### config.mk
export PLATFORM = ihp-sg13g2
export DESIGN_NAME = tts_host_msg_dec_flat
export DESIGN_NICKNAME = d
export VERILOG_FILES = /design/src/rtl/tts_host_msg_dec_if.sv /design/src/rtl/tts_host_msg_dec.sv /design/src/flat_wrapper.sv
export SDC_FILE = /design/constraint.sdc
export NUM_CORES = 1
export LEC_CHECK = 0
export BUFFER_PORTS_ARGS = -buffer_cell sg13g2_buf_2
export CAP_MARGIN = 5
export CORE_AREA = 35 35 297 300
export CTS_BUF_LIST = sg13g2_buf_8
export DETAILED_ROUTE_END_ITERATION = 10
export DIE_AREA = 0 0 332 335
export SLEW_MARGIN = 20
export SYNTH_ARGS = -nofsm -noshare
export SYNTH_HDL_FRONTEND = slang
export SYNTH_SLANG_ARGS = --single-unit
### constraint.sdc
create_clock -name clk -period 1.4 [get_ports clk]
set_input_delay 0.42 -clock clk [delete_from_list [all_inputs] [get_ports clk]]
set_output_delay 0.42 -clock clk [all_outputs]
set_load 0.02 [all_outputs]
### src/rtl/tts_host_msg_dec_if.sv
// tts_host_msg_dec_if: host message, RCB RAM strobe and response bundle for the host-message decoder.
interface tts_host_msg_dec_if;
    logic         host_vld;
    logic         host_rdy;
    logic [255:0] host_msg;
    logic [3:0]   ram_sel;
    logic         ram_we;
    logic         ram_re;
    logic [15:0]  ram_addr;
    logic [23:0]  ram_be;
    logic [191:0] ram_wdata;
    logic [191:0] ram_rdata;
    logic         rsp_vld;
    logic         rsp_rdy;
    logic [255:0] rsp_data;
    modport master (
        output host_vld, host_msg, ram_rdata, rsp_rdy,
        input  host_rdy, ram_sel, ram_we, ram_re, ram_addr, ram_be, ram_wdata, rsp_vld, rsp_data
    );
    modport slave (
        input  host_vld, host_msg, ram_rdata, rsp_rdy,
        output host_rdy, ram_sel, ram_we, ram_re, ram_addr, ram_be, ram_wdata, rsp_vld, rsp_data
    );
endinterface

### src/rtl/tts_host_msg_dec.sv
// tts_host_msg_dec: decodes host messages into RCB RAM write/read strobes and read responses.
// Define TTS_HOST_RD_EN to build the read path (RWAIT/RESP); without it READ counts as illegal.
module tts_host_msg_dec #(
    parameter int RD_LAT = 2,
    parameter int ERR_W  = 16
) (
    input  logic               clk,
    input  logic               reset,
    tts_host_msg_dec_if.slave  bus,
    output logic [ERR_W-1:0]   err_cnt
);
`ifdef TTS_HOST_RD_EN
    typedef enum logic [1:0] {IDLE, DISP, RWAIT, RESP} state_t;
`else
    typedef enum logic {IDLE, DISP} state_t;
`endif
    state_t state_q, state_d;
    logic host_rdy_q, host_rdy_d, we_q, we_d, rd_q, rd_d, ill_q, ill_d;
    logic [3:0] sel_q, sel_d;
    logic [15:0] addr_q, addr_d;
    logic [23:0] be_q, be_d;
    logic [191:0] wdata_q, wdata_d;
    logic [ERR_W-1:0] err_q, err_d;
    logic [7:0] cmd;
    logic ram_ok, wr_ok, rd_ok;
    assign cmd = bus.host_msg[255:248];
    assign ram_ok = bus.host_msg[247:240] inside {8'd1, 8'd2, 8'd4, 8'd8};
    assign wr_ok = cmd == 8'h01 && ram_ok;
`ifdef TTS_HOST_RD_EN
    logic [63:0] hdr_q, hdr_d;
    logic [3:0] cnt_q, cnt_d;
    logic rsp_vld_q, rsp_vld_d;
    logic [255:0] rsp_data_q, rsp_data_d;
    assign rd_ok = cmd == 8'h02 && ram_ok;
    assign bus.rsp_vld = rsp_vld_q;
    assign bus.rsp_data = rsp_data_q;
`else
    assign rd_ok = 1'b0;
    assign bus.rsp_vld = 1'b0;
    assign bus.rsp_data = '0;
`endif
    assign bus.host_rdy = host_rdy_q;
    assign bus.ram_we = we_q;
    assign bus.ram_re = rd_q;
    assign bus.ram_sel = sel_q;
    assign bus.ram_addr = addr_q;
    assign bus.ram_be = be_q;
    assign bus.ram_wdata = wdata_q;
    assign err_cnt = err_q;
    // Strobes are decided at acceptance so they land in the DISP cycle itself.
    always_comb begin
        state_d = state_q;
        sel_d = sel_q;
        addr_d = addr_q;
        be_d = be_q;
        wdata_d = wdata_q;
        we_d = 1'b0;
        rd_d = 1'b0;
        ill_d = 1'b0;
        err_d = (ill_q && !(&err_q)) ? err_q + 1'b1 : err_q;
`ifdef TTS_HOST_RD_EN
        hdr_d = hdr_q;
        cnt_d = cnt_q;
        rsp_vld_d = rsp_vld_q;
        rsp_data_d = rsp_data_q;
`endif
        if (state_q == IDLE && bus.host_vld) begin
            state_d = DISP;
            sel_d = bus.host_msg[243:240];
            addr_d = bus.host_msg[239:224];
            be_d = bus.host_msg[215:192];
            wdata_d = bus.host_msg[191:0];
            we_d = wr_ok && |bus.host_msg[215:192];
            rd_d = rd_ok;
            ill_d = !(wr_ok || rd_ok);
`ifdef TTS_HOST_RD_EN
            hdr_d = bus.host_msg[255:192];
`endif
        end
`ifdef TTS_HOST_RD_EN
        if (state_q == DISP) begin
            state_d = rd_q ? RWAIT : IDLE;
            cnt_d = 4'(RD_LAT);
        end
        if (state_q == RWAIT) begin
            cnt_d = cnt_q - 1'b1;
            if (cnt_q == 4'd1) begin
                rsp_data_d = {hdr_q, bus.ram_rdata};
                rsp_vld_d = 1'b1;
                state_d = RESP;
            end
        end
        if (state_q == RESP && bus.rsp_rdy) begin
            rsp_vld_d = 1'b0;
            state_d = IDLE;
        end
`else
        if (state_q == DISP) state_d = IDLE;
`endif
        host_rdy_d = state_d == IDLE;
    end
    always_ff @(posedge clk) begin
        if (reset) begin
            state_q <= IDLE;
            host_rdy_q <= 1'b1;
            we_q <= 1'b0;
            rd_q <= 1'b0;
            ill_q <= 1'b0;
            sel_q <= '0;
            addr_q <= '0;
            be_q <= '0;
            wdata_q <= '0;
            err_q <= '0;
`ifdef TTS_HOST_RD_EN
            hdr_q <= '0;
            cnt_q <= '0;
            rsp_vld_q <= 1'b0;
            rsp_data_q <= '0;
`endif
        end else begin
            state_q <= state_d;
            host_rdy_q <= host_rdy_d;
            we_q <= we_d;
            rd_q <= rd_d;
            ill_q <= ill_d;
            sel_q <= sel_d;
            addr_q <= addr_d;
            be_q <= be_d;
            wdata_q <= wdata_d;
            err_q <= err_d;
`ifdef TTS_HOST_RD_EN
            hdr_q <= hdr_d;
            cnt_q <= cnt_d;
            rsp_vld_q <= rsp_vld_d;
            rsp_data_q <= rsp_data_d;
`endif
        end
    end
endmodule

### src/flat_wrapper.sv
// flat-port wrapper written by rule: the top's interface ports become plain ports
module tts_host_msg_dec_flat 
#(
    parameter int RD_LAT = 2,
    parameter int ERR_W  = 16
)
  (clk, reset, err_cnt, bus_host_vld, bus_host_msg, bus_ram_rdata, bus_rsp_rdy, bus_host_rdy, bus_ram_sel, bus_ram_we, bus_ram_re, bus_ram_addr, bus_ram_be, bus_ram_wdata, bus_rsp_vld, bus_rsp_data);
  tts_host_msg_dec_if bus_i ();
  input  logic clk;
  input  logic reset;
  output logic [ERR_W-1:0] err_cnt;
  input wire logic [$bits(bus_i.host_vld)-1:0] bus_host_vld;
  input wire logic [$bits(bus_i.host_msg)-1:0] bus_host_msg;
  input wire logic [$bits(bus_i.ram_rdata)-1:0] bus_ram_rdata;
  input wire logic [$bits(bus_i.rsp_rdy)-1:0] bus_rsp_rdy;
  output wire logic [$bits(bus_i.host_rdy)-1:0] bus_host_rdy;
  output wire logic [$bits(bus_i.ram_sel)-1:0] bus_ram_sel;
  output wire logic [$bits(bus_i.ram_we)-1:0] bus_ram_we;
  output wire logic [$bits(bus_i.ram_re)-1:0] bus_ram_re;
  output wire logic [$bits(bus_i.ram_addr)-1:0] bus_ram_addr;
  output wire logic [$bits(bus_i.ram_be)-1:0] bus_ram_be;
  output wire logic [$bits(bus_i.ram_wdata)-1:0] bus_ram_wdata;
  output wire logic [$bits(bus_i.rsp_vld)-1:0] bus_rsp_vld;
  output wire logic [$bits(bus_i.rsp_data)-1:0] bus_rsp_data;
  assign bus_i.host_vld = bus_host_vld;
  assign bus_i.host_msg = bus_host_msg;
  assign bus_i.ram_rdata = bus_ram_rdata;
  assign bus_i.rsp_rdy = bus_rsp_rdy;
  assign bus_host_rdy = bus_i.host_rdy;
  assign bus_ram_sel = bus_i.ram_sel;
  assign bus_ram_we = bus_i.ram_we;
  assign bus_ram_re = bus_i.ram_re;
  assign bus_ram_addr = bus_i.ram_addr;
  assign bus_ram_be = bus_i.ram_be;
  assign bus_ram_wdata = bus_i.ram_wdata;
  assign bus_rsp_vld = bus_i.rsp_vld;
  assign bus_rsp_data = bus_i.rsp_data;
  tts_host_msg_dec #(.RD_LAT(RD_LAT), .ERR_W(ERR_W)) u_core (.clk(clk), .reset(reset), .bus(bus_i), .err_cnt(err_cnt));
endmodule
Word-level counts from Yosys, hierarchy flattened
Cells that the tools add are included.
{"block": "op_classes", "add_sub_neg": 1, "mul": 0, "div_mod_pow": 0, "n_lt_le_gt_ge": 0, "n_eq_ne": 5, "shift": 0, "muxes": 2, "bitwise_logic": 3, "n_reduce_logical": 10}
{"op": "$reduce_or 24->1", "n": 1}
{"op": "$add 16x1->16 const B", "n": 1}
{"op": "$eq 8x1->1 const B", "n": 2}
{"op": "$reduce_and 16->1", "n": 1}
{"op": "$eq 8x2->1 const B", "n": 1}
{"op": "$eq 8x3->1 const B", "n": 1}
{"op": "$eq 8x4->1 const B", "n": 1}
{"op": "$logic_and 1x1->1", "n": 4}
{"op": "$reduce_bool 4->1", "n": 1}
{"op": "$not 1->1", "n": 3}
{"op": "$logic_not 1->1", "n": 2}
{"op": "$mux 1", "n": 2}
{"op": "$reduce_or 2->1", "n": 1}
{"block": "word_totals", "reg_bits": 256, "latchBits": 0, "mem_bits_rw": 0, "rom_bits": 0, "inputBits": 452, "output_inout_bits": 512, "word_cells": 30, "n_memories": 0}

Depth between registers and ports, before layout
Gate-level depths: netlist of the first run.
{"block": "depth", "ltp_word": 5, "mapped_depth": 7, "mapped_depth_nobuf": 4}

Worst setup path after synthesis of the first run
No wires, ideal clock.
{"block": "synth_path", "path_kind": "input port to flip-flop", "startpoint": "input bus_host_vld", "endpoint": "register u_core.wdata_q[162], in the netlist u_core.bus.ram_wdata[162]", "setup_ns": 0.116, "t_arrival_ns": 1.023, "required_ns": 1.284, "slack_ns": 0.261, "path_stages": 7, "n_path_buf": 3, "path_cell_list": "nor2b_1 > and2_1 > buf_2 > buf_2 > buf_2 > a22oi_1 > inv_1"}
{"block": "synth_between", "elab_chain_cells": 1}
{"element": "start, declared", "line": "flat_wrapper.sv:12", "rtl": "input wire logic [$bits(bus_i.host_vld)-1:0] bus_host_vld;"}
{"element": "$logic_and 1x1->1", "line": "tts_host_msg_dec.sv:67", "rtl": "if (state_q == IDLE && bus.host_vld) begin"}
{"element": "end signal, assigned", "line": "tts_host_msg_dec.sv:129", "rtl": "wdata_q <= wdata_d;"}
{"element": "end, declared", "line": "tts_host_msg_dec.sv:22", "rtl": "logic [191:0] wdata_q, wdata_d;"}
No other way between the ends.
A chain may end at the register's enable or synchronous reset.

Final worst setup path of the first run
{"block": "layout_path", "startpoint": "register u_core.ill_q", "endpoint": "register u_core.err_q[14], in the netlist u_core.err_cnt[14]"}
{"block": "layout_between", "elab_chain_cells": 1}
{"element": "start, declared", "line": "tts_host_msg_dec.sv:18", "rtl": "logic host_rdy_q, host_rdy_d, we_q, we_d, rd_q, rd_d, ill_q, ill_d;"}
{"element": "start signal, assigned", "line": "tts_host_msg_dec.sv:125", "rtl": "ill_q <= ill_d;"}
{"element": "$logic_and 1x1->1", "line": "tts_host_msg_dec.sv:60", "rtl": "err_d = (ill_q && !(&err_q)) ? err_q + 1'b1 : err_q;"}
{"element": "end signal, assigned", "line": "tts_host_msg_dec.sv:130", "rtl": "err_q <= err_d;"}
{"element": "end, declared", "line": "tts_host_msg_dec.sv:23", "rtl": "logic [ERR_W-1:0] err_q, err_d;"}
No other way between the ends.

==> results of run 1 <==
-- kinds of logic after synthesis --
group                  count (synthesis)  share of synthesized area, %
flip-flops                           256                          63.2
buffers and inverters                562                          18.9
AND/OR/NAND/NOR                       67                          3.67
AO/OA/AOI/OAI                        262                          14.1
multiplexers                           1                        0.0914
other                                  2                        0.0732
-- synthesized netlist by cell type (all sizes together) --
cell type  number
nand3           8
a21oi          16
a22oi         236
nor2b           2
a21o            1
nand2b          1
and3            5
nor3           10
mux2            1
nor4           11
or3             2
inv           244
and4            9
and2            3
dfrbpq        256
nand4           3
tielo           1
buf           318
o21ai           9
tiehi           1
nand2           8
nor2            5
-- worst paths after layout --
| check | slack (ps) | startpoint | endpoint | cells past startpoint |
|---|---|---|---|---|
| setup / recovery | 170 | u_core.ill_q | u_core.err_cnt[14] | 4 |
| hold / removal | 300 | bus_host_msg[61] | u_core.bus.ram_wdata[61] | 3 |
| setup reg to reg | 170 | u_core.ill_q | u_core.err_cnt[14] | 4 |
| hold reg to reg | 310 | u_core.bus.ram_wdata[37] | u_core.bus.ram_wdata[37] | 2 |
-- cell type report --
class                           count  area [um^2]  share of cell area, %
Multi-Input combinational cell    330         3550                   12.6
Sequential cell                   256        12500                   44.5
Inverter                          244         1330                   4.72
Clock inverter                      3         29.0                  0.103
Timing Repair Buffer              609         5820                   20.7
Clock buffer                       49         1160                   4.10
Tie cell                          514         3730                   13.2
-- where the power goes --
part	switching, mW	internal (mW)
combinational	1.24	0.620
sequential	0.143	10.4
clock	1.94	2.59
-- routing by layer --
metal	share of wire, %	track usage (%)	routed length (um)
Metal5	0.0041	0	3
Metal4	1.4	0	1050
Metal3	54	16.1	39600
Metal2	45	16.8	33300
-- tightest hold or removal path, stage by stage --
cell and delay (ps):
buf_2 60, a22oi_1 60, inv_1 30
-- per-stage QoR --
stage / cell area [um^2] / setup TNS, ps / setup WS, ps / hold WS [ps] / utilization [%]
floorplan: 23600 / 0 / 261 / 351 / -
global placement: 27000 / -755 / -83.2 / 303 / 39.5
detailed placement: 27000 / -2350 / -151 / 305 / 39.5
CTS: 28200 / 0 / 150 / 265 / 41.3
global route: 28200 / 0 / 87.5 / 257 / 41.3
finish: 28200 / 0 / 169 / 300 / 41.3
-- flip-flops by register name, summed over array words and instances (netlist names) --
name / count
u_core.state_q: 1
u_core.ill_q: 1
u_core.bus.ram_wdata: 192
u_core.bus.ram_sel: 4
u_core.bus.ram_be: 24
u_core.bus.ram_addr: 16
u_core.err_cnt: 16
u_core.bus.host_rdy: 1
u_core.bus.ram_we: 1
==> reports/metrics.yaml, run 1 <==
outcome: "finished, final reports clean"
drv_cap: 0
overflow: 0
gp_congestion: 0.653
yosysTopAreaCell: "dfrbpq_1"
final_common_cell: "buf_2"
cts_tree: "built"
post_cts_resized: 0
ctsHoldBuffers: 0
nWellTaps: 0
cp_top_family: "simple AND/OR/NAND/NOR gates"
slowest_delay_ps: 350
drtPass1Iterations: 4
antenna_cells: 0
drt_iter0_drc: 582
wire_per_inst_um: 36.9
htreeDepth: 3
syn_area_um2: 19900
numCtsBuffers: 42
nets: 2449
die-area_um2: 111000
drc: 0
clk_pin_slew_worst_paths_ps: 30
critPathKind: "reg2reg"
cp-start-kind: "register"
io_pins: 964
synth.avg_cell_area_um2: 17.3
cts_buffer_depth: 3
synth.area.top_cells: "dfrbpq_1 (63%), a22oi_1 (13%), buf_1 (10%), inv_1 (6.7%), buf_2 (1.8%)"
fillers: 4269
setup.worst_path.end_class: "register"
power_density_nw_per_um2: 601
core_um2: 68200
synthCells: 1150
drive_above_1_share_pct: 30.5
crit_buf_inv: 0
rows: 69
finalSetupViolCount: 0
crit_arrival_ps: 1400
start_util_pct: 29.1
grt_pass1_vias: 9970
grt_max_degree: 9
yosysWarnings: 1
layout_common_cells: "buf_2 (522), tielo (258), dfrbpq_1 (256), tiehi (256), inv_1 (246)"
final_hold_viol_count: 0
power_mw: 16.9
fin_crit_ps: 1230
slowest_stage: "nor4_2"
synth_cell_types: 26
placedCellCount: 1953
cts_root_buf: "buf_8"
critPathMaxFanout: 7
stdcell_count: 2005
fmax_ghz: 0.813
crit_chain: "nand3_1 > nor4_2 > and4_1 > nor3_2"
grt_usage_pct: 8.24
leakagePower_nw: 2650
hpwlAfterDp_um: 65600
viasPerCell: 4.68
drv_slew: 0
hold_path.class: "in2reg"
die_x_um: 332
cts_setup_buffers: 0
slew_headroom_pct: 86.5
io_buffers: 504
antenna_left: 0
clock_skew_ps: 10.2
cts.sinks: 256
ir_drop_mv: 13.1
synth_seq_area_share_pct: 63.2
synth_seq_cells: 256
rsz0062_at_grt: "false"
worstSkewPairLatency_ps: 300
period_share_pct: 87.9
antenna_found_initial: 0
postRouteWirelength_um: 74000
via_count: 9383
worst_slew_pin_slew_ps: 339
die_h_um: 335
synth_top_area_share_pct: 63.2
drv_fanout: 0
grt_pass1_wl_um: 96400
area_delta_synth_final_pct: 41.9
cp_data_required_time_ps: 1570
Power figures use the tool's default switching activity.
==> run 2, diff against run 1 <==
==> constraint.sdc (replaced) <==
create_clock -name clk -period 1.4 [get_ports clk]
set_input_delay 0.28 -clock clk [delete_from_list [all_inputs] [get_ports clk]]
set_output_delay 0.28 -clock clk [all_outputs]
set_load 0.02 [all_outputs]
==> reports/metrics.yaml, run 2 (same netlist as run 1, synthesis figures left out) <==
power_density_nw_per_um2: 606  # +0.83%
numCtsBuffers: 42  # unchanged
slowest_delay_ps: 330  # -20 ps
finalSetupViolCount: 0  # unchanged
min_to: "u_core.err_cnt[6]"
viasPerCell: 4.67  # -0.12%
cp_data_required_time_ps: 1590  # +20 ps
crit_arrival_ps: 1380  # -20 ps
critPathMaxFanout: 7  # unchanged
p_int_mw: 13.6  # -0.31%
cts_buffer_depth: 3  # unchanged
start_util_pct: 29.1  # unchanged
cts.sinks: 256  # unchanged
gp_congestion: 0.651  # -0.25%
drtPass1Iterations: 4  # unchanged
worstReg2RegEnd: "u_core.err_cnt[14]"
fillers: 4251  # -0.42%
hpwlAfterDp_um: 65500  # -0.15%
drive_above_1_share_pct: 29.6  # -0.93 points
rsz0062_at_grt: "false"
grt_pass1_vias: 10000  # +0.46%
cts_setup_buffers: 0  # unchanged
overflow: 0  # unchanged
slew_headroom_pct: 87.9  # +1.5 points
die-area_um2: 111000  # unchanged
clockPowerShare_pct: 27.0  # +0.2 points
antenna_found_initial: 0  # unchanged
crit_buf_inv: 0  # unchanged
cts_tree: "built"
pwr-share-comb_pct: 10.7  # -0.3 points
cts_root_buf: "buf_8"
drc: 0  # unchanged
core_um2: 68200  # unchanged
final_common_cell: "buf_2"
crit_chain: "nand4_1 > nor4_2 > and4_1 > nor3_2"
drv_fanout: 0  # unchanged
io_pins: 964  # unchanged
hold_path.class: "in2reg"
drv_slew: 0  # unchanged
drv_cap: 0  # unchanged
area_delta_synth_final_pct: 40.7
grt_usage_pct: 8.23  # about the same
via_count: 9381  # -0.021%
nets: 2450  # +0.041%
rows: 69  # unchanged
grt_max_degree: 9  # unchanged
die_h_um: 335  # unchanged
slowest_stage: "nor4_2"
worstSkewPairLatency_ps: 310  # about the same
r2r_slack_ps: 210  # +40 ps
crit_cells: 4  # unchanged
min_from: "reset"
critPathKind: "reg2reg"
postRouteWirelength_um: 74000  # about the same
grt_pass1_wl_um: 96300  # about the same
outcome: "finished, final reports clean"
cp_top_family: "simple AND/OR/NAND/NOR gates"
setup.worst_path.end_class: "register"
ctsHoldBuffers: 0  # unchanged
fin_area_um2: 27900  # -0.84%
wire_per_inst_um: 36.8  # -0.14%
htreeDepth: 3  # unchanged
ff2ff_path_depth: 4  # unchanged
largest_reg_flops: 192  # unchanged
layout_common_cells: "buf_2 (522), tielo (258), dfrbpq_1 (256), tiehi (256), inv_1 (247)"
worst_r2r_startpoint: "u_core.err_cnt[3]"
period_share_pct: 85.2  # -2.7 points
fin_crit_ps: 1190  # -38.0 ps
min_delay_path_depth: 2  # -1
antenna_cells: 0  # unchanged
worst_slew_pin_slew_ps: 302  # -37.0 ps
io_buffers: 504  # unchanged
nWellTaps: 0  # unchanged
leakagePower_nw: 2650  # +0.24%
setup_tns_ps: 0  # unchanged
antenna_left: 0  # unchanged
p_sw_share_pct: 19.9  # +0.23 points
drt_iter0_drc: 524  # -10%
netSwitchingPower_mw: 3.36  # +1.2%
power_frac_seq_pct: 62.2  # about the same
final_hold_viol_count: 0  # unchanged
post_cts_resized: 0  # unchanged
clk_pin_slew_worst_paths_ps: 40  # about the same
post_dp_cell_area_um2: 26700  # -0.87%
cp-start-kind: "register"
ir_drop_mv: 8.80  # -33%
die_x_um: 332  # unchanged
clock_skew_ps: 16.1  # +5.92 ps
fmax_ghz: 0.839  # +3.2%
startpoint: "u_core.err_cnt[3]"
==> run 2: power groups by stage <==
stage,Clock [mW],Combinational [mW],Sequential [mW]
finish,4.57,1.82,10.5
global route,4.93,1.97,10.5
CTS,4.66,1.74,10.5
detailed placement,0,1.73,10.6
global placement,0,1.72,10.6
floorplan,0,0.808,10.8
==> run 2: layout make-up <==
class                   instances  area [um^2]  area share [%]
multi-input cells             330         3550            12.7
clock buffers                  49         1160            4.14
tie cells                     514         3730            13.4
repair buffers                610         5590            20.0
clock inverters                 4         27.2          0.0975
inverters                     244         1330            4.76
flip-flops and latches        256        12500            44.9
==> run 2: stage by stage <==
| step | instances | power (mW) | setup slack [ps] | utilization, % | hold slack [ps] |
|---|---|---|---|---|---|
| after floorplan | 1662 | 11.6 | 299 | - | 351 |
| after global placement | 1953 | 12.3 | 84.3 | 39.2 | 303 |
| after detailed placement | 1954 | 12.4 | 13.8 | 39.2 | 305 |
| after CTS | 2007 | 16.9 | 207 | 40.9 | 114 |
| after global routing | 2007 | 17.4 | 142 | 40.9 | 102 |
| final | 2007 | 16.9 | 208 | 40.9 | 133 |
==> run 2: routing by layer <==
layer | global-route usage [%] | part of all wire, % | wire [um] | vias up
Metal4 | 0.0340 | 1.5 | 1100 | 0
Metal2 | 16.9 | 45 | 33300 | 4282
Metal1 | - | - | - | 4943
Metal3 | 16.0 | 53 | 39600 | 156
Metal5 | 0 | 0 | 0 | -
==> run 2: worst max-delay path by stage <==
stage	to
after CTS	u_core.err_cnt[14]
after detailed placement	u_core.bus.ram_wdata[8]
final	u_core.err_cnt[14]
after global placement	u_core.bus.ram_wdata[11]
after global routing	u_core.bus.ram_wdata[8]
after floorplan	u_core.err_cnt[14]
==> run 3, diff against run 2 <==
--- a/config.mk
+++ b/config.mk
@@ -5,6 +5,7 @@
 export SDC_FILE = /design/constraint.sdc
 export NUM_CORES = 1
 export LEC_CHECK = 0
+export ABC_AREA = 1
 export BUFFER_PORTS_ARGS = -buffer_cell sg13g2_buf_2
 export CAP_MARGIN = 5
 export CORE_AREA = 35 35 297 300
==> reports/metrics.yaml, run 3 <==
synth_top_area_share_pct: 59.3  # -3.9 points
fmax_ghz: 0.664  # -21%
antenna_left: 0  # unchanged
cts.sinks: 256  # unchanged
violations: "setup timing"
io_buffers: 504  # unchanged
synth.area.top_cells: "dfrbpq_1 (59%), buf_1 (11%), o21ai_1 (10%), nand2_1 (8.6%), inv_1 (6.5%)"
period_share_pct: 108  # +22 points
yosysWarnings: 1  # unchanged
viasPerCell: 4.42  # -5.5%
outcome: "complete, but fails checks"
wire_per_inst_um: 35.0  # -4.9%
post_dp_cell_area_um2: 28200  # +5.3%
synthFlopType: "dfrbpq_1"
ctsHoldBuffers: 0  # unchanged
critPathKind: "reg2reg"
setup.worst_path.end_class: "register"
leakagePower_nw: 2560  # -3.7%
fin_area_um2: 29500  # +5.5%
start_util_pct: 31.0  # +1.9 points
synthCells: 1404  # +22%
io_pins: 964  # unchanged
placedCellCount: 2219  # +14%
slowest_delay_ps: 190  # -140 ps
critPathMaxFanout: 8  # +1
post-route-util_pct: 43.2  # +2.2 points
htreeDepth: 3  # unchanged
gp_congestion: 0.649  # -0.40%
power_density_nw_per_um2: 582  # -4.0%
worstSkewPairLatency_ps: 300  # about the same
finalSetupViolCount: 16  # +16
grt_pass1_vias: 11000  # +10%
worstReg2RegEnd: "u_core.err_cnt[0]"
drv_fanout: 0  # unchanged
core_um2: 68200  # unchanged
yosysMostFrequentCell: "buf_1"
syn_area_um2: 21100  # +6.5%
power_mw: 17.1  # +1.3%
nets: 2719  # +11%
ir_drop_mv: 10.2  # +16%
hold_path.class: "in2reg"
drv_slew: 0  # unchanged
slew_headroom_pct: 91.8  # +3.9 points
cts_tree: "built"
startpoint: "u_core.err_cnt[1]"
drive_above_1_share_pct: 26.9  # -2.7 points
nWellTaps: 0  # unchanged
die_x_um: 332  # unchanged
cp_top_family: "simple AND/OR/NAND/NOR gates"
netSwitchingPower_mw: 3.50  # +4.3%
grt_max_degree: 9  # unchanged
finalWorstSetupSlack_ps: -107  # -314 ps
setup_tns_ps: -1150  # -1150 ps
synth_seq_cells: 256  # unchanged
cts_root_buf: "buf_8"
postRouteWirelength_um: 79700  # +7.8%
crit_buf_inv: 2  # +2
cts_buffer_depth: 3  # unchanged
cp_data_required_time_ps: 1580  # about the same
via_count: 10100  # +7.2%
overflow: 0  # unchanged
worst_slew_pin_slew_ps: 205  # -97.4 ps
crit_arrival_ps: 1690  # +310 ps
grt_usage_pct: 8.90  # +0.67 points
cp-start-kind: "register"
pwr-share-comb_pct: 11.4  # +0.7 points
numCtsBuffers: 42  # unchanged
grt_pass1_wl_um: 104000  # +8.4%
antenna_cells: 0  # unchanged
ff2ff_path_depth: 12  # +8
clockPowerShare_pct: 27.1  # about the same
drt_iter0_drc: 430  # -18%
endpoint: "u_core.err_cnt[0]"
drtPass1Iterations: 4  # unchanged
die-area_um2: 111000  # unchanged
crit_cells: 12  # +8
drv_cap: 0  # unchanged
worst_r2r_startpoint: "u_core.err_cnt[1]"
rows: 69  # unchanged
area_delta_synth_final_pct: 39.4
pre_cts_ws_ps: -70.9  # -84.7 ps
r2r_slack_ps: -110  # -310 ps
drc: 0  # unchanged
synth_cell_types: 25  # -3.8%
slowest_stage: "dfrbpq_2"
clock_skew_ps: 6.86  # -9.26 ps
hpwlAfterDp_um: 71000  # +8.3%
final_hold_viol_count: 0  # unchanged
stdcell_count: 2276  # +13%
layout_common_cells: "buf_2 (517), tielo (258), tiehi (256)"
clk_pin_slew_worst_paths_ps: 40  # about the same
p_int_mw: 13.6  # +0.58%
synth.avg_cell_area_um2: 15.1  # -13%
largest_reg_flops: 192  # unchanged
crit_chain: "nand2_2 > nor3_2 > nand4_1 > nor3_2 > nand3_1 > nor3_2 > nand3_1 > buf_8 > buf_4 > nand3_1 > nand2_1 > nor2_1"
final_common_cell: "buf_2"
power_frac_seq_pct: 61.5  # -0.7 points
synth_common_cells: "buf_1 (313), dfrbpq_1 (256), inv_1 (253)"
antenna_found_initial: 0  # unchanged
p_sw_share_pct: 20.4  # +0.59 points
fin_crit_ps: 1510  # +314 ps
synth_seq_area_share_pct: 59.3  # -3.9 points
hold_ws_ps: 142  # +8.97 ps
rsz0062_at_grt: "true"
die_h_um: 335  # unchanged
yosysTopAreaCell: "dfrbpq_1"
==> run 3: cell families after synthesis <==
family | after synthesis | share of synthesized area, %
buffers and inverters | 571 | 17.8
and+or+nand+nor | 317 | 11.6
DFF | 256 | 59.3
AOI/OAI and AO/OA | 253 | 10.9
xor gates and xnor gates | 5 | 0.343
other | 2 | 0.0687
==> run 3: area by class of cell <==
cell class / count / area (um^2)
multi-input cells: 575 / 4880
repair buffers: 624 / 5710
inverters: 254 / 1390
clock inverters: 3 / 20.0
fillers: 4262 / 38800
tie cells: 514 / 3730
clock buffers: 50 / 1180
flip-flops and latches: 256 / 12500
==> run 3: worst min-delay path by stage <==
stage / from / endpoint / slack [ps] / cells after the start
2_1_floorplan: u_core.err_cnt[3] / u_core.err_cnt[3] / 310 / 2
3_3_place_gp: u_core.bus.ram_be[6] / u_core.bus.ram_be[6] / 280 / 2
3_5_place_dp: u_core.bus.ram_wdata[26] / u_core.bus.ram_wdata[26] / 290 / 2
4_1_cts: bus_host_msg[7] / u_core.bus.ram_wdata[7] / 100 / 3
5_1_grt: bus_host_msg[8] / u_core.bus.ram_wdata[8] / 90 / 3
6_report: bus_host_msg[239] / u_core.bus.ram_addr[15] / 140 / 3
==> run 3: per-layer routing <==
layer | share of wire, % | global-route usage, % | wire (um)
Metal2 | 49 | 19.4 | 39200
Metal3 | 50 | 16.4 | 40000
Metal4 | 0.67 | 0 | 531
Metal5 | 0 | 0 | 0
==> run 3: power groups by stage <==
stage	Sequential (mW)	Clock, mW	Combinational, mW
2_1_floorplan	10.8	0	0.850
3_3_place_gp	10.6	0	1.85
3_5_place_dp	10.6	0	1.86
4_1_cts	10.5	4.70	1.87
5_1_grt	10.6	4.98	2.13
6_report	10.5	4.65	1.95
==> run 3: what timing repair did <==
item,in CTS,in global routing
gates resized for setup,6,9
setup endpoints to repair,16,17
setup buffers,2,2
pin swaps,1,1
==> run 3: tightest hold or removal path: stages <==
cell and delay [ps]:
buf_2 60, nand2_1 40, o21ai_1 40
